Note: the PDK is modified. The flow below ran on ASAP7 with modified .lib files, in which the cells' delays, pin capacitances and power were randomly rescaled. The results are therefore not those of the original ASAP7. The other PDK files (.lef, .gds, wire RC) are unchanged.

`config.mk`:
```
export PLATFORM = asap7
export DESIGN_NAME = jtbubl_work_arb
export DESIGN_NICKNAME = d
export VERILOG_FILES = /design/src/rtl/jtbubl_work_arb_pkg.sv /design/src/rtl/jtbubl_work_arb.sv
export SDC_FILE = /design/constraint.sdc
export NUM_CORES = 1
export LEC_CHECK = 0
export BUFFER_PORTS_ARGS = -buffer_cell BUFx2_ASAP7_75t_R
export CAP_MARGIN = 0
export CORE_ASPECT_RATIO = 1.75
export CORE_MARGIN = 1.5
export CORE_UTILIZATION = 47
export CORNER = TC
export DETAILED_ROUTE_END_ITERATION = 7
export GPL_TIMING_DRIVEN = 0
export MAX_ROUTING_LAYER = M5
export PLACE_DENSITY = 0.82
export SLEW_MARGIN = 20
export SYNTH_ARGS = -nofsm -noshare
export SYNTH_HDL_FRONTEND = slang
export SYNTH_SLANG_ARGS = --single-unit
export TC_NLDM_LIB_FILES = /design/modified/asap7sc7p5t_AO_RVT_TT_nldm_211120.lib /design/modified/asap7sc7p5t_INVBUF_RVT_TT_nldm_220122.lib /design/modified/asap7sc7p5t_OA_RVT_TT_nldm_211120.lib /design/modified/asap7sc7p5t_SIMPLE_RVT_TT_nldm_211120.lib /design/modified/asap7sc7p5t_SEQ_RVT_TT_nldm_220123.lib
```
`constraint.sdc`:
```
# times in ps, capacitances in fF
create_clock -name clk -period 500 [get_ports clk]
set_input_delay 100 -clock clk [delete_from_list [all_inputs] [get_ports clk]]
set_output_delay 100 -clock clk [all_outputs]
set_load 1 [all_outputs]
```
`src/rtl/jtbubl_work_arb_pkg.sv`:
```
// Shared definitions for the JTBUBL work-RAM arbiter: owner states and phase constants.
// Latency: n/a (definitions only).
// Backpressure: n/a (definitions only).
package jtbubl_work_arb_pkg;

   // Owner of the RAM port; the encoding is reused by the comm-RAM arbiter.
   typedef enum logic [1:0] {
      ST_IDLE = 2'd0,
      ST_MAIN = 2'd1,
      ST_SUB  = 2'd2
   } arb_state_t;

   // Phase value at which ram_q holds the owner's read data.
   localparam logic [1:0] PHASE_DATA = 2'd2;

   // {sub,main} one-hot owner flags for status output.
   function automatic logic [1:0] state_grant(input arb_state_t s);
      return {s == ST_SUB, s == ST_MAIN};
   endfunction

endpackage

```
`src/rtl/jtbubl_work_arb.sv`:
```
// Time-shares the 8kB work RAM between main and sub Z80s, one grant per CPU access.
// Latency: uncontended read data registered 2 clk after the grant edge (3 clk after cs).
// Backpressure: a requesting CPU is held in WAIT (wait_n low) until its data is registered.
module jtbubl_work_arb
   import jtbubl_work_arb_pkg::*;
#(
   parameter int AW   = 13,
   parameter int PRIO = 0
) (
   input  logic          clk,
   input  logic          rst_n,
   input  logic          main_cs,
   input  logic          main_wrn,
   input  logic [AW-1:0] main_addr,
   input  logic [7:0]    main_din,
   output logic [7:0]    main_dout,
   output logic          main_wait_n,
   input  logic          sub_en,
   input  logic          sub_cs,
   input  logic          sub_wrn,
   input  logic [AW-1:0] sub_addr,
   input  logic [7:0]    sub_din,
   output logic [7:0]    sub_dout,
   output logic          sub_wait_n,
   output logic [AW-1:0] ram_addr,
   output logic [7:0]    ram_din,
   output logic          ram_we,
   input  logic [7:0]    ram_q,
   output logic [1:0]    grant
);

   arb_state_t state_q, state_d;
   logic [1:0] phase_q, phase_d;
   logic       rdy_q, rdy_d;
   logic       wr_done_q, wr_done_d;
   logic       last_sub_q, last_sub_d;
   logic [7:0] main_dout_q, main_dout_d;
   logic [7:0] sub_dout_q, sub_dout_d;
   logic       sub_req;
   logic       state_chg;
   logic       we_c;

   // A sub CPU held in reset cannot own the RAM, even mid-access.
   assign sub_req   = sub_cs & sub_en;
   assign state_chg = (state_d != state_q);

   // Owner selection; last_sub tracks who won the previous tie so ties alternate.
   always_comb begin
      state_d    = state_q;
      last_sub_d = last_sub_q;
      case (state_q)
         ST_IDLE: begin
            if (main_cs && sub_req) begin
               if ((PRIO != 0) || last_sub_q) begin
                  state_d    = ST_MAIN;
                  last_sub_d = 1'b0;
               end else begin
                  state_d    = ST_SUB;
                  last_sub_d = 1'b1;
               end
            end else if (main_cs) begin
               state_d = ST_MAIN;
            end else if (sub_req) begin
               state_d = ST_SUB;
            end
         end
         ST_MAIN: begin
            if (!main_cs) state_d = sub_req ? ST_SUB : ST_IDLE;
         end
         ST_SUB: begin
            if (!sub_req) state_d = main_cs ? ST_MAIN : ST_IDLE;
         end
         default: state_d = ST_IDLE;
      endcase
   end

   // RAM port mux; the write strobe is gated by the owner's select so a
   // dropping request can never write, and by wr_done for one write per access.
   always_comb begin
      ram_addr = main_addr;
      ram_din  = main_din;
      we_c     = 1'b0;
      case (state_q)
         ST_MAIN: we_c = main_cs & ~main_wrn;
         ST_SUB: begin
            ram_addr = sub_addr;
            ram_din  = sub_din;
            we_c     = sub_req & ~sub_wrn;
         end
         default: we_c = 1'b0;
      endcase
      we_c = we_c & ~wr_done_q;
   end

   // Access sequencing: phase restarts on every owner change. From phase 1 on,
   // ram_q reflects the owner's address, so it is captured each edge; later
   // captures pick up data written earlier in the same access.
   always_comb begin
      phase_d     = phase_q;
      rdy_d       = rdy_q;
      wr_done_d   = wr_done_q;
      main_dout_d = main_dout_q;
      sub_dout_d  = sub_dout_q;
      if (state_chg) begin
         phase_d   = 2'd0;
         rdy_d     = 1'b0;
         wr_done_d = 1'b0;
      end else begin
         if (phase_q != PHASE_DATA) phase_d = phase_q + 2'd1;
         if (we_c) wr_done_d = 1'b1;
         if (phase_q != 2'd0) begin
            if (state_q == ST_MAIN) begin
               main_dout_d = ram_q;
               rdy_d       = 1'b1;
            end else if (state_q == ST_SUB) begin
               sub_dout_d  = ram_q;
               rdy_d       = 1'b1;
            end
         end
      end
   end

   // State registers; reset makes main win the first tie.
   always_ff @(posedge clk or negedge rst_n) begin
      if (!rst_n) begin
         state_q     <= ST_IDLE;
         phase_q     <= 2'd0;
         rdy_q       <= 1'b0;
         wr_done_q   <= 1'b0;
         last_sub_q  <= 1'b1;
         main_dout_q <= 8'hFF;
         sub_dout_q  <= 8'hFF;
      end else begin
         state_q     <= state_d;
         phase_q     <= phase_d;
         rdy_q       <= rdy_d;
         wr_done_q   <= wr_done_d;
         last_sub_q  <= last_sub_d;
         main_dout_q <= main_dout_d;
         sub_dout_q  <= sub_dout_d;
      end
   end

   assign main_wait_n = ~(main_cs & ~((state_q == ST_MAIN) & rdy_q));
   assign sub_wait_n  = ~(sub_req & ~((state_q == ST_SUB) & rdy_q));
   assign main_dout   = main_dout_q;
   assign sub_dout    = sub_dout_q;
   assign ram_we      = we_c;
   assign grant       = state_grant(state_q);

endmodule

```
`asap7_excerpts/config.mk`:
```
# From asap7/config.mk (excerpt)
# The design's config.mk overrides what is set with ?=.
export DONT_USE_CELLS          = *x1p*_ASAP7* *xp*_ASAP7*
export DONT_USE_CELLS          += SDF* ICG*
export MIN_ROUTING_LAYER       ?= M2
export MIN_CLK_ROUTING_LAYER   ?= M4
export MAX_ROUTING_LAYER       ?= M7
```
`asap7_excerpts/tech.lef`:
```
# From asap7/lef/asap7_tech_1x_201209.lef (excerpt)
LAYER M1
  TYPE ROUTING ;
  DIRECTION VERTICAL ;
  PITCH 0.036 ;
  WIDTH 0.018 ;
END M1
LAYER M2
  TYPE ROUTING ;
  DIRECTION HORIZONTAL ;
  WIDTH 0.018 ;
  PITCH 0.045 0.036 ;
END M2
LAYER M3
  TYPE ROUTING ;
  DIRECTION VERTICAL ;
  PITCH 0.036 ;
  WIDTH 0.018 ;
END M3
LAYER M4
  TYPE ROUTING ;
  DIRECTION HORIZONTAL ;
  PITCH 0.048 ;
  WIDTH 0.024 ;
END M4
LAYER M5
  TYPE ROUTING ;
  DIRECTION VERTICAL ;
  PITCH 0.048 ;
  WIDTH 0.024 ;
END M5
LAYER M6
  TYPE ROUTING ;
  DIRECTION HORIZONTAL ;
  PITCH 0.064 ;
  WIDTH 0.032 ;
END M6
LAYER M7
  TYPE ROUTING ;
  DIRECTION VERTICAL ;
  PITCH 0.064 ;
  WIDTH 0.032 ;
  TYPE ROUTING ;
  DIRECTION VERTICAL ;
END M7
# From asap7/lef/asap7sc7p5t_28_R_1x_220121a.lef (excerpt)
SITE asap7sc7p5t
  CLASS CORE ;
  SIZE 0.054 BY 0.270 ;
END asap7sc7p5t
```
`asap7_excerpts/setRC.tcl`:
```
# From asap7/setRC.tcl (excerpt)
# Resistance in kohm and capacitance in fF, per um of wire. Final timing uses extracted values instead.
set_layer_rc -layer M2 -resistance 4.62311E-02 -capacitance 1.84542E-01
set_layer_rc -layer M3 -resistance 3.63251E-02 -capacitance 1.53955E-01
set_layer_rc -layer M4 -resistance 2.03083E-02 -capacitance 1.89434E-01
set_layer_rc -layer M5 -resistance 1.93005E-02 -capacitance 1.71593E-01
set_layer_rc -layer M6 -resistance 1.18619E-02 -capacitance 1.76146E-01
set_layer_rc -layer M7 -resistance 1.25311E-02 -capacitance 1.47030E-01
set_wire_rc -signal -resistance 3.23151E-02 -capacitance 1.73323E-01
set_wire_rc -clock -resistance 5.13971E-02 -capacitance 1.44549E-01
```
`asap7_excerpts/modified/cells.lib`:
```
/* modified .lib (not the original values) */
/* Excerpt of the modified library that the flow read. It holds, for a selection of cell families,
   the type with the most total area after synthesis of run 1. Some cells of the worst setup path
   after layout of run 1 are included. Delay tables are given for some arcs of that path, cut to the
   rows and columns near its slews and loads. The other tables are samples, cut to their first index
   points. Units and nominal conditions, the same in each file, are given once. Other cells,
   attributes and tables are omitted. */
/* /design/modified/asap7sc7p5t_AO_RVT_TT_nldm_211120.lib (modified) */
library (asap7sc7p5t_AO_RVT_TT_nldm_211120) {
  delay_model : table_lookup;
  capacitive_load_unit (1,ff);
  leakage_power_unit : "1pW";
  time_unit : "1ps";
  voltage_unit : "1V";
  nom_voltage : 0.7;
  lu_table_template (delay_template_7x7_x1) {
    variable_1 : input_net_transition;
    variable_2 : total_output_net_capacitance;
  }
  power_lut_template (power_template_7x7_x1) {
    variable_1 : input_transition_time;
    variable_2 : total_output_net_capacitance;
  }
  cell (AO21x1_ASAP7_75t_R) {
    area : 0.08748;
    leakage_power () {
      value : 47.3199;
    }
    pin (Y) {
      direction : output;
      function : "(A1 * A2) + (B)";
      timing () {
        related_pin : "A1";
        timing_sense : positive_unate;
        timing_type : combinational;
        cell_rise (delay_template_7x7_x1) {
          index_1 ("5, 10");
          index_2 ("0.72, 1.44, 2.88");
          values ( \
            "19.3528, 23.1512, 30.0534", \
            "20.6387, 24.4353, 31.3312" \
          );
        }
      }
      internal_power () {
        related_pin : "B";
        when : "(!A1 * !A2)";
        rise_power (power_template_7x7_x1) {
          index_1 ("5, 10, 20");
          index_2 ("0.72, 1.44");
          values ( \
            "0.093997, 0.0977672", \
            "0.0901282, 0.0936854", \
            "0.0863375, 0.0893355" \
          );
        }
      }
    }
    pin (A1) {
      direction : input;
      capacitance : 0.366977;
    }
    pin (A2) {
      direction : input;
      capacitance : 0.376213;
    }
    pin (B) {
      direction : input;
      capacitance : 0.376686;
    }
  }
}
/* /design/modified/asap7sc7p5t_INVBUF_RVT_TT_nldm_220122.lib (modified) */
library (asap7sc7p5t_INVBUF_RVT_TT_nldm_211120) {
  lu_table_template (delay_template_7x7_x1) {
    variable_1 : input_net_transition;
    variable_2 : total_output_net_capacitance;
  }
  power_lut_template (power_template_7x7_x1) {
    variable_1 : input_transition_time;
    variable_2 : total_output_net_capacitance;
  }
  cell (BUFx2_ASAP7_75t_R) {
    area : 0.0729;
    leakage_power () {
      value : 81.8556;
    }
    pin (Y) {
      direction : output;
      function : "A";
      internal_power () {
        related_pin : "A";
        rise_power (power_template_7x7_x1) {
          index_1 ("5, 10, 20");
          index_2 ("1.44, 2.88, 5.76");
          values ( \
            "0.156414, 0.163894, 0.170648", \
            "0.153133, 0.159992, 0.167641", \
            "0.146305, 0.150683, 0.155595" \
          );
        }
      }
    }
    pin (A) {
      direction : input;
      capacitance : 0.400709;
    }
  }
  cell (BUFx3_ASAP7_75t_R) {
    area : 0.08748;
    pin (Y) {
      direction : output;
      function : "A";
      timing () {
        related_pin : "A";
        timing_sense : positive_unate;
        timing_type : combinational;
        cell_rise (delay_template_7x7_x1) {
          index_1 ("5, 10, 20");
          index_2 ("1.44, 2.88");
          values ( \
            "25.611, 29.6308", \
            "28.5704, 32.5702", \
            "34.0668, 38.0269" \
          );
        }
      }
    }
    pin (A) {
      direction : input;
      capacitance : 0.472193;
    }
  }
  cell (INVx1_ASAP7_75t_R) {
    area : 0.04374;
    leakage_power () {
      value : 17.394;
    }
    pin (Y) {
      direction : output;
      function : "!A";
      timing () {
        related_pin : "A";
        timing_sense : negative_unate;
        timing_type : combinational;
        cell_rise (delay_template_7x7_x1) {
          index_1 ("5, 10, 20");
          index_2 ("0.72, 1.44");
          values ( \
            "10.637, 15.1555", \
            "13.397, 17.8885", \
            "17.8535, 23.5136" \
          );
        }
      }
    }
    pin (A) {
      direction : input;
      capacitance : 0.452547;
    }
  }
}
/* /design/modified/asap7sc7p5t_OA_RVT_TT_nldm_211120.lib (modified) */
library (asap7sc7p5t_OA_RVT_TT_nldm_211120) {
  lu_table_template (delay_template_7x7_x1) {
    variable_1 : input_net_transition;
    variable_2 : total_output_net_capacitance;
  }
  cell (OA21x2_ASAP7_75t_R) {
    area : 0.10206;
    leakage_power () {
      value : 74.6852;
    }
    pin (Y) {
      direction : output;
      function : "(A1 * B) + (A2 * B)";
    }
    pin (A1) {
      direction : input;
      capacitance : 0.493669;
    }
    pin (A2) {
      direction : input;
      capacitance : 0.520553;
    }
    pin (B) {
      direction : input;
      capacitance : 0.509662;
    }
  }
  cell (OAI21x1_ASAP7_75t_R) {
    area : 0.11664;
    pin (Y) {
      direction : output;
      function : "(!A1 * !A2) + (!B)";
      timing () {
        related_pin : "A2";
        timing_sense : negative_unate;
        timing_type : combinational;
        cell_rise (delay_template_7x7_x1) {
          index_1 ("10, 20, 40, 80");
          index_2 ("0.72, 1.44, 2.88");
          values ( \
            "18.1209, 22.5291, 31.284", \
            "21.9454, 26.6735, 35.427", \
            "27.5449, 33.1884, 43.2579", \
            "35.5034, 42.393, 55.061" \
          );
        }
      }
    }
    pin (A1) {
      direction : input;
      capacitance : 0.990036;
    }
    pin (A2) {
      direction : input;
      capacitance : 0.847722;
    }
    pin (B) {
      direction : input;
      capacitance : 1.11311;
    }
  }
}
/* /design/modified/asap7sc7p5t_SIMPLE_RVT_TT_nldm_211120.lib (modified) */
library (asap7sc7p5t_SIMPLE_RVT_TT_nldm_211120) {
  lu_table_template (delay_template_7x7_x1) {
    variable_1 : input_net_transition;
    variable_2 : total_output_net_capacitance;
  }
  cell (AND2x2_ASAP7_75t_R) {
    area : 0.08748;
    pin (Y) {
      direction : output;
      function : "(A * B)";
      timing () {
        related_pin : "B";
        timing_sense : positive_unate;
        timing_type : combinational;
        cell_rise (delay_template_7x7_x1) {
          index_1 ("20, 40");
          index_2 ("1.44, 2.88");
          values ( \
            "45.2894, 52.0175", \
            "54.8689, 61.7616" \
          );
        }
      }
    }
    pin (A) {
      direction : input;
      capacitance : 0.396327;
    }
    pin (B) {
      direction : input;
      capacitance : 0.431584;
    }
  }
  cell (AND3x1_ASAP7_75t_R) {
    area : 0.08748;
    leakage_power () {
      value : 55.418;
    }
    pin (Y) {
      direction : output;
      function : "(A * B * C)";
    }
    pin (A) {
      direction : input;
      capacitance : 0.483599;
    }
    pin (B) {
      direction : input;
      capacitance : 0.453472;
    }
    pin (C) {
      direction : input;
      capacitance : 0.452878;
    }
  }
  cell (NAND2x1_ASAP7_75t_R) {
    area : 0.08748;
    leakage_power () {
      value : 43.793;
    }
    pin (Y) {
      direction : output;
      function : "(!A) + (!B)";
      timing () {
        related_pin : "A";
        timing_sense : negative_unate;
        timing_type : combinational;
        cell_rise (delay_template_7x7_x1) {
          index_1 ("5, 10");
          index_2 ("0.72, 1.44");
          values ( \
            "15.2543, 19.6117", \
            "17.776, 22.2764" \
          );
        }
      }
    }
    pin (A) {
      direction : input;
      capacitance : 0.762441;
    }
    pin (B) {
      direction : input;
      capacitance : 0.762555;
    }
  }
  cell (NOR2x1_ASAP7_75t_R) {
    area : 0.08748;
    leakage_power () {
      value : 36.1076;
    }
    pin (Y) {
      direction : output;
      function : "(!A * !B)";
      timing () {
        related_pin : "A";
        timing_sense : negative_unate;
        timing_type : combinational;
        cell_rise (delay_template_7x7_x1) {
          index_1 ("5, 10");
          index_2 ("0.72, 1.44, 2.88");
          values ( \
            "12.06, 15.7057, 22.8878", \
            "14.0138, 17.6883, 24.9077" \
          );
        }
      }
    }
    pin (A) {
      direction : input;
      capacitance : 1.00136;
    }
    pin (B) {
      direction : input;
      capacitance : 1.01718;
    }
  }
  cell (OR3x1_ASAP7_75t_R) {
    area : 0.08748;
    pin (Y) {
      direction : output;
      function : "(A) + (B) + (C)";
      timing () {
        related_pin : "A";
        timing_sense : positive_unate;
        timing_type : combinational;
        cell_fall (delay_template_7x7_x1) {
          index_1 ("10, 20");
          index_2 ("1.44, 2.88");
          values ( \
            "37.0652, 44.2888", \
            "40.5563, 47.7712" \
          );
        }
      }
    }
    pin (A) {
      direction : input;
      capacitance : 0.425886;
    }
    pin (B) {
      direction : input;
      capacitance : 0.398205;
    }
    pin (C) {
      direction : input;
      capacitance : 0.398411;
    }
  }
  cell (OR4x1_ASAP7_75t_R) {
    area : 0.10206;
    leakage_power () {
      value : 33.7542;
    }
    pin (Y) {
      direction : output;
      function : "(A) + (B) + (C) + (D)";
    }
    pin (A) {
      direction : input;
      capacitance : 0.429246;
    }
    pin (B) {
      direction : input;
      capacitance : 0.397336;
    }
    pin (C) {
      direction : input;
      capacitance : 0.394399;
    }
    pin (D) {
      direction : input;
      capacitance : 0.408407;
    }
  }
  cell (TIEHIx1_ASAP7_75t_R) {
    area : 0.04374;
    leakage_power () {
      value : 0.333197;
    }
    pin (H) {
      direction : output;
      function : "1";
    }
  }
  cell (XNOR2x2_ASAP7_75t_R) {
    area : 0.16038;
    leakage_power () {
      value : 99.3455;
    }
    pin (Y) {
      direction : output;
      function : "(A * B) + (!A * !B)";
      timing () {
        related_pin : "A";
        timing_sense : positive_unate;
        timing_type : combinational;
        when : "B";
        cell_rise (delay_template_7x7_x1) {
          index_1 ("5, 10, 20");
          index_2 ("1.44, 2.88, 5.76");
          values ( \
            "22.5675, 26.3761, 32.9167", \
            "23.7574, 27.5655, 34.1074", \
            "26.0743, 29.8697, 36.3873" \
          );
        }
      }
    }
    pin (A) {
      direction : input;
      capacitance : 0.651679;
    }
    pin (B) {
      direction : input;
      capacitance : 0.630033;
    }
  }
}
/* /design/modified/asap7sc7p5t_SEQ_RVT_TT_nldm_220123.lib (modified) */
library (asap7sc7p5t_SEQ_RVT_TT_nldm_220123) {
  lu_table_template (delay_template_7x7) {
    variable_1 : input_net_transition;
    variable_2 : total_output_net_capacitance;
  }
  power_lut_template (passive_power_template_7x1) {
    variable_1 : input_transition_time;
  }
  cell (DFFASRHQNx1_ASAP7_75t_R) {
    area : 0.37908;
    leakage_power () {
      value : 170.247;
    }
    pin (QN) {
      direction : output;
      function : "IQN";
      timing () {
        related_pin : "CLK";
        timing_sense : non_unate;
        timing_type : rising_edge;
        cell_fall (delay_template_7x7) {
          index_1 ("40, 80");
          index_2 ("0.72, 1.44");
          values ( \
            "113.478, 123.987", \
            "128.236, 138.78" \
          );
        }
      }
    }
    pin (CLK) {
      direction : input;
      capacitance : 0.379577;
      internal_power () {
        when : "(!D * !RESETN * !SETN * !QN)";
        rise_power (passive_power_template_7x1) {
          index_1 ("5, 10");
          values ( \
            "0.256333, 0.253544" \
          );
        }
      }
    }
    pin (D) {
      direction : input;
      capacitance : 0.460577;
    }
    pin (RESETN) {
      direction : input;
      capacitance : 0.606628;
    }
    pin (SETN) {
      direction : input;
      capacitance : 0.885149;
    }
    ff (IQN,IQNN) {
      clear : "!SETN";
      clocked_on : "CLK";
      next_state : "!D";
      preset : "!RESETN";
    }
  }
}
```
Results with the modified .lib:
### Yosys cells after proc, flatten, opt, wreduce, memory -nomap -nowiden

Cells that the tools add are included.

* flip-flop bits (word level): 23
* input port bits: 57
* output and inout bits: 42
* logic and storage cells: 61

* add/sub/neg operators: 1
* equal/unequal tests: 4
* multiplexer cells: 21
* bitwise operators: 17
* reductions and logical operators: 11

Operators with widths (count)
* 2-to-1 mux 2 bit: 9
* 2-to-1 mux 13 bit: 1
* inverter 1 bit: 9
* AND 1 bit: 8
* 2-to-1 mux 1 bit: 8
* 2-to-1 mux 8 bit: 1
* nonzero test 2 bit: 4
* one-hot mux 2 bit (3 select lines): 1
* AND reduction 2 bit: 2
* AND reduction 4 bit: 1
* AND reduction 3 bit: 1
* nonzero test 3 bit: 1
* adder 2 x 1 -> 2 bit (second input constant): 1
* equality test 2 x 1 -> 1 bit (second input constant): 1
* equality test 2 bit (second input constant): 1
* zero test 2 bit: 1
* inequality test 2 bit: 1
* inequality test 2 bit (second input constant): 1
* one-hot mux 1 bit (2 select lines): 1
* logical AND 1 bit: 1

### Depth between registers and ports, before layout

Gate-level depths: netlist of run 1.

* depth after elaboration: 8
* depth in mapped cells: 7
* mapped depth without buffers: 4

### Least setup slack after synthesis of run 1

No wires, ideal clock.

* path type: register -> output
* start point: register state_q[0]
* end point: output ram_addr[10]
* arrival: 322.8 ps
* required time: 400.0 ps
* setup slack: 77.2 ps
* stages on the path, launching flop included: 6
* buffers on the path: 3
* cells stage by stage: DFFASRHQNx1 BUFx2 BUFx2 AND3x1 AO21x1 BUFx2

* longest elaborated chain between the ends: 2

Ends and longest elaborated chain
* start: declaration: line jtbubl_work_arb.sv:32 `arb_state_t state_q, state_d;`
* start signal: assignment: line jtbubl_work_arb.sv:134 `state_q <= state_d;`
* equality test 2 bit: line jtbubl_work_arb.sv:83 `case (state_q)`
* 2-to-1 mux 13 bit: line jtbubl_work_arb.sv:83
* end: declaration: line jtbubl_work_arb.sv:25 `output logic [AW-1:0] ram_addr,`

Every way passes these cells.

### Worst setup path after layout of run 1

* start point: register state_q[1]
* end point: output ram_we

* longest elaborated chain between the ends: 3
* elaborated cells between the ends (all ways): 4
* those cells by class: eq/ne: 2; mux: 1; bitwise: 1

Ends and longest elaborated chain
* equality test 2 bit or equality test 2 x 1 -> 1 bit (tied branches): line jtbubl_work_arb.sv:83
* one-hot mux 1 bit (2 select lines) (*): line jtbubl_work_arb.sv:83
* AND 1 bit (*): line jtbubl_work_arb.sv:92 `we_c = we_c & ~wr_done_q;`
* end: declaration: line jtbubl_work_arb.sv:27 `output logic ram_we,`

Mark *: on every way between the ends. The rest lies on a longest branch, timed or not.

### Cells and area after synthesis of run 1, for the excerpt's cell types

Cells by type
* DFFASRHQNx1: count 23, total area 8.719 um^2
* AO21x1: count 32, total area 2.799 um^2
* BUFx2: count 34, total area 2.479 um^2
* AND3x1: count 22, total area 1.925 um^2
* NAND2x1: count 12, total area 1.050 um^2
* NOR2x1: count 11, total area 0.962 um^2
* OA21x2: count 9, total area 0.919 um^2
* INVx1: count 19, total area 0.831 um^2
* AND2x2: count 4, total area 0.350 um^2
* OAI21x1: count 3, total area 0.350 um^2
* XNOR2x2: count 2, total area 0.321 um^2
* OR4x1: count 3, total area 0.306 um^2
* OR3x1: count 2, total area 0.175 um^2
* TIEHIx1: count 1, total area 0.044 um^2
* other types (7): count 15, total area 2.070 um^2
* total: count 192, total area 23.299 um^2

### Cell delays on the worst setup path of the routed design of run 1

Extracted parasitics: loads include the wires, and delays are computed at the effective capacitance, not at the whole load.

* path type: register -> output
* clock arrival at the launching flip-flop: 78.8 ps

Arc by arc
* DFFASRHQNx1: pins CLK->QN, edges rise->fall, input wire delay 0.0 ps, input slew 55.6 ps, fanout 1, load 0.95 fF, arc delay 122.6 ps, output arrival 201.4 ps
* BUFx6f: pins A->Y, edges fall->fall, input wire delay 0.1 ps, input slew 41.3 ps, fanout 3, load 5.95 fF, arc delay 50.0 ps, output arrival 251.4 ps
* BUFx6f: pins A->Y, edges fall->fall, input wire delay 0.2 ps, input slew 21.1 ps, fanout 6, load 3.86 fF, arc delay 37.2 ps, output arrival 288.7 ps
* OR3x1: pins A->Y, edges fall->fall, input wire delay 0.6 ps, input slew 15.8 ps, fanout 3, load 2.26 fF, arc delay 43.1 ps, output arrival 332.4 ps
* OAI21x1: pins A2->Y, edges fall->rise, input wire delay 0.2 ps, input slew 27.9 ps, fanout 1, load 0.58 fF, arc delay 23.2 ps, output arrival 355.8 ps
* AND2x2: pins B->Y, edges rise->rise, input wire delay 0.0 ps, input slew 24.9 ps, fanout 1, load 0.51 fF, arc delay 43.3 ps, output arrival 399.1 ps
* BUFx3: pins A->Y, edges rise->rise, input wire delay 0.0 ps, input slew 16.0 ps, fanout 1, load 1.22 fF, arc delay 31.2 ps, output arrival 430.4 ps

* arrival: 430.5 ps
* required time: 400.0 ps
* setup slack: -30.5 ps

Results with the modified .lib:
==> results by group, run 1 <==
Route
  • Drt pass-1 iters: 3
  • Drt initial violations: 22
  • Remaining DRCs: 0
  • M3 wire length: 278 um
  • Wirelength per Cell: 1.66 um
  • M2 wire length: 237 um
  • Antenna-violating nets left: 0
  • M4 routed wirelength: 68 um
  • Via count: 2019
  • Vias/cell: 5.41
  • Routed wire length: 620 um

Logic synthesis
  • Post-synthesis sequential area ratio: 0.374
  • Register bit total from synthesis: 23
  • Syn Area/Cell: 0.121 um^2
  • Ys Warns: 1
  • Unique masters post-synth: 21
  • Syn Std Cell Area: 23.3 um^2
  • Cells after synthesis: 192

CTS
  • Clk buf depth: 2
  • CTS HTree Levels: 1
  • Clock Latency Late Sink: 80 ps
  • Clock-pin slew on the worst setup and hold paths: 56 ps
  • Clk root buf: BUFx2
  • CTS buffer count: 3
  • # hold bufs at CTS: 0
  • CTS tree: done
  • Clk sinks: 23

STA
  • Slew HR: 0.458
  • Final Hold Fails: 0
  • TNS Setup: -188 ps
  • Endpoints failing setup: 21
  • Final Skew: 6.48 ps
  • Fin worst setup slack: -30.5 ps
  • Fin. max-slew vios: 0
  • Peak Freq: 1.88 GHz
  • Min Hold Slack: 14.2 ps
  • RSZ-0062 raised after global routing: true
  • Final Cycle Share: 1.06
  • Measured slew at the worst slew-check pin: 174 ps
  • Crit path time final: 531 ps

Placed design
  • Gpl congestion: 0.589
  • DP Wirelength: 508 um
  • Pre-CTS setup slack: 23.4 ps
  • I/O Buffers: 98

Floorplan
  • Die Y: 12.3 um
  • Top Ports: 99
  • Initial Util: 0.480
  • FP Rows: 34
  • Core Box Area: 48.6 um^2
  • Die width: 8.32 um
  • Die area: 102 um^2

Critical path
  • CP arrival: 431 ps
  • Most used cell, CP: BUFx6f
  • CP Cell Sequence: BUFx6f, BUFx6f, OR3x1, OAI21x1, AND2x2, BUFx3
  • Worst-path fanout max: 6
  • CP delay by family, top: flip-flops
  • Crit Path Class: flop to primary output
  • Slowest Stage Delay on Critical Path: 123 ps
  • WP buf/inv: 3
  • CP required: 400 ps
  • CP Launch Type: flop
  • Crit-path slowest cell: DFFASRHQNx1
  • Crit end category: primary output

Hold path
  • Hold WC Path Type: input pin to async pin

GRT
  • All-layer global routing usage: 0.0928
  • Largest net degree at the start of global routing: 24
  • Global-route wire length before repair: 945 um
  • Vias in the first global route: 1943
  • GRT overflow: 0

Final layout
  • Layout area overhead: 52.9%
  • # nets final: 363
  • Layout cell share with drive strength beyond 1: 0.502
  • Fill cells: 263
  • ANT cells: 0

Power and ir drop
  • Peak supply drop: 0.00258 V
  • PwrDens: 7460 nW/um^2
  • Pleak: 0.0175 uW
  • Final Total Pwr: 266 uW

Run status
  • Violated checks: setup timing
  • Status: complete, but fails checks

Flow run
  • Max Cap Viol: 0
## registers in the layout, summed over array words and instances, names as in the netlist
signal	count
state_q	2
phase_q	2
last_sub_q	1
main_dout	8
sub_dout	8
wr_done_q	1
rdy_q	1
## where the power goes
group,switching [uW],internal (uW),total (uW),leakage (uW)
Sequential,14.3,77.7,91.9,0.00241
Combinational,49.7,103,153,0.0150
Clock,14.2,6.92,21.1,0.000149
Total,78.1,187,266,0.0175
## through the flow
step                instance area, um^2  std cells  utilization
floorplan                          24.3        214            -
global placement                   33.4        380        0.687
detailed placement                 33.4        380        0.687
CTS                                35.4        373        0.729
global route                       35.6        373        0.733
finish                             35.6        373        0.733
## cell type report
cell class	instances	area [um^2]	share of cell area
buffer	20	3.06	0.0860
inverter	21	1.06	0.0299
tie	23	1.01	0.0282
timing repair buffer	107	9.48	0.266
clock buffer	3	0.219	0.00614
multi-input combinational	106	9.91	0.278
clock inverter	1	0.0729	0.00205
sequential	23	8.72	0.245
timing repair inverter	1	0.102	0.00287
tap	68	1.98	0.0557
## worst paths after layout
check                                          start                  endpoint  slack, ps  cells past startpoint
worst max-delay path            state_q[1]$_DFF_PN0_                    ram_we        -31                      6
worst min-delay path                           rst_n      state_q[1]$_DFF_PN0_         14                      1
worst max register to register  state_q[0]$_DFF_PN0_  main_dout[6]$_DFFE_PN1P_         64                      7
worst min register to register     rdy_q$_DFFE_PN0P_         rdy_q$_DFFE_PN0P_        109                      1
max in group asynchronous                      rst_n  main_dout[6]$_DFFE_PN1P_        365                      1
min in group clk                            ram_q[5]   sub_dout[5]$_DFFE_PN1P_         38                      2
## cell usage in the layout (no fill, tap or decap), drive strengths merged
cell,instances
BUF,130
INV,23
NOR2,11
OA211,1
OR3,2
OA21,9
TIEHI,23
AO21,32
AND4,2
DFFASRHQN,23
AOI21,2
NAND2,13
OR4,3
AND2,4
AND3,22
XNOR2,2
OAI21,3
## what timing repair did
action | CTS | global route
setup buffers | 4 | 0
endpoints found under the hold margin | 0 | 0
gates cloned | 6 | 0
setup endpoints to repair | 24 | 24
pin swaps | 21 | 0
gates resized for setup | 76 | 3
## per-layer routing
metal / global-route usage / share of wire / vias up
M1: - / - / 797
M2: 0.155 / 0.38 / 1045
M3: 0.138 / 0.45 / 147
M4: 0.0263 / 0.11 / 30
M5: 0.0287 / 0.056 / 0
M6: - / 0 / 0
M7: - / 0 / -
## cell usage after synthesis
library cell  number  area [um^2]
OAI21x1            3        0.350
AO21x1            32         2.80
INVx1             19        0.831
BUFx6f             5        0.729
BUFx12f            2        0.525
OA21x2             9        0.919
AND2x2             4        0.350
INVx2              2        0.117
AOI21x1            2        0.233
OR4x1              3        0.306
XNOR2x2            2        0.321
AND3x1            22         1.92
AND4x1             2        0.204
DFFASRHQNx1       23         8.72
OR3x1              2        0.175
OA211x2            1        0.117
NAND2x1           12         1.05
BUFx2             34         2.48
TIEHIx1            1       0.0437
NOR2x1            11        0.962
NAND2x2            1        0.146
## cells by family after synthesis
group / Yosys count / synth area share
DFF: 23 / 0.374
xor gates and xnor gates: 2 / 0.0138
and+or+nand+nor: 57 / 0.220
AOI/OAI and AO/OA: 47 / 0.190
other: 1 / 0.00188
buffers and inverters: 62 / 0.201
(Power assumes the default switching activity.)
==> run 2: changes to the inputs <==
CORE_ASPECT_RATIO = default   (was 1.75)
Results with the modified .lib:
==> results by group, run 2 (synthesis gave the netlist of run 1 again) <==
Run status
  • Status: complete, but fails checks
  • Violated checks: setup timing

Final layout
  • Commonest non-fill, non-tap cells in the layout: BUFx2, AO21x1, BUFx6f, DFFASRHQNx1, TIEHIx1
  • Layout area overhead: 52.9%
  • Layout cell share with drive strength beyond 1: 0.510
  • # nets final: 364
  • Core Util, Final: 0.752
  • Reg area: 8.72 um^2
  • Commonest non-fill, non-tap cell in the layout: BUFx2
  • Fill cells: 264
  • ANT cells: 0
  • Multi-input gate area: 9.97 um^2

GRT
  • Vias in the first global route: 2068
  • Largest net degree at the start of global routing: 24
  • All-layer global routing usage: 0.102
  • GRT overflow: 0
  • Global-route wire length before repair: 997 um

Critical path
  • Crit-path slowest cell: DFFASRHQNx1
  • CP Cell Sequence: BUFx6f, BUFx6f, OR3x1, OAI21x1, AND2x2, BUFx3
  • CP Launch Type: flop
  • CP required: 400 ps
  • Crit Path Class: flop to primary output
  • Slowest Stage Delay on Critical Path: 122 ps
  • Reg-to-Reg End: main_dout[2]$_DFFE_PN1P_
  • Worst r2r src: state_q[1]$_DFF_PN0_
  • Worst-path fanout max: 3
  • FF-to-FF path depth: 8
  • Crit end category: primary output
  • Most used cell, CP: BUFx6f
  • CP arrival: 428 ps
  • R2R Setup Slk: 51 ps

STA
  • Measured slew at the worst slew-check pin: 176 ps
  • Fin. max-slew vios: 0
  • Endpoints failing setup: 25
  • Peak Freq: 1.89 GHz
  • Final Hold Fails: 0
  • Final Skew: 6.44 ps
  • Final Cycle Share: 1.06
  • RSZ-0062 raised after global routing: true
  • TNS Setup: -249 ps
  • Slew HR: 0.449
  • Fin worst setup slack: -27.8 ps
  • Crit path time final: 528 ps

CTS
  • CTS buffer count: 3
  • Clk root buf: BUFx2
  • Clock Latency Late Sink: 79 ps
  • Clk buf depth: 2
  • # hold bufs at CTS: 0
  • Clk sinks: 23
  • CTS HTree Levels: 1
  • CTS tree: done
  • Clock-pin slew on the worst setup and hold paths: 55 ps

Route
  • Drt initial violations: 56
  • M4 routed wirelength: 63 um
  • Via count: 2085
  • Wirelength per Cell: 1.85 um
  • Remaining DRCs: 0
  • Drt pass-1 iters: 4
  • Routed wire length: 657 um
  • Vias/cell: 5.86
  • M3 wire length: 293 um
  • Antenna-violating nets left: 0
  • M2 wire length: 199 um

Power and ir drop
  • Peak supply drop: 0.00161 V
  • PwrDens: 7550 nW/um^2
  • Final Total Pwr: 269 uW
  • Pleak: 0.0182 uW

Floorplan
  • Die Y: 10.0 um
  • Core Box Area: 47.4 um^2
  • Die area: 101 um^2
  • Initial Util: 0.492
  • Top Ports: 99
  • FP Rows: 25
  • Die width: 10.0 um

Flow run
  • Max Cap Viol: 0

Placed design
  • Gpl congestion: 0.557
  • DP Wirelength: 512 um
  • I/O Buffers: 98

Hold path
  • Hold WC Path Type: input pin to async pin
==> run 2: cell types whose count changed in the layout (fill, tap and decap cells not counted), sizes merged <==
cell	previous run	this run
BUF	130	132
INV	23	22
==> run 2: worst max-delay path, delay by kind of cell, from the launching register on <==
kind / cells / cell delay (ps)
buffers and inverters: 3 / 117
AOI/OAI and AO/OA: 1 / 23
and+or+nand+nor: 2 / 86
DFF: 1 / 122
==> run 2: metrics by stage <==
step | hold slack [ps] | setup WS [ps] | instance area (um^2) | instances
global placement | 113 | 22.9 | 32.9 | 362
floorplan | 52.0 | 77.2 | 24.3 | 214
CTS | 14.4 | -27.8 | 35.4 | 356
finish | 14.0 | -27.8 | 35.6 | 356
global route | 13.4 | -39.9 | 35.6 | 356
detailed placement | 113 | 18.7 | 32.9 | 362
==> run 2: routing by layer <==
layer	vias up	GRT usage	share of wire
M7	-	-	0
M6	0	-	0
M5	0	0.0630	0.15
M4	94	0.0268	0.096
M3	166	0.150	0.45
M2	1026	0.149	0.30
M1	799	-	-
==> run 2: worst max path at each step <==
stage                                    start  slack, ps           end  cells past startpoint
after floorplan           state_q[0]$_DFF_PN0_         77  ram_addr[10]                      5
after global placement    state_q[0]$_DFF_PN0_         23   ram_addr[6]                      6
after detailed placement  state_q[0]$_DFF_PN0_         19   ram_addr[6]                      6
after CTS                 state_q[1]$_DFF_PN0_        -28        ram_we                      6
after global routing      state_q[1]$_DFF_PN0_        -40        ram_we                      6
final                     state_q[1]$_DFF_PN0_        -28        ram_we                      6
==> run 2: what timing repair did <==
| item | CTS | global route |
|---|---|---|
| setup buffers | 5 | 0 |
| endpoints found under the setup margin | 24 | 26 |
| gates resized for setup | 80 | 5 |
| gates cloned | 6 | 0 |
| pin swaps | 23 | 9 |
==> run 2: cell type report <==
type / count / area share
buffer: 20 / 0.0859
timing repair inverter: 1 / 0.00245
sequential: 23 / 0.245
multi-input combinational: 106 / 0.280
inverter: 21 / 0.0303
tap: 50 / 0.0409
tie: 23 / 0.0282
timing repair buffer: 108 / 0.279
clock buffer: 4 / 0.00818
==> run 2: power breakdown <==
group | switching [uW] | total (uW) | internal, uW
Combinational | 51.0 | 156 | 105
Sequential | 14.2 | 91.9 | 77.7
Clock | 13.7 | 21.0 | 7.27
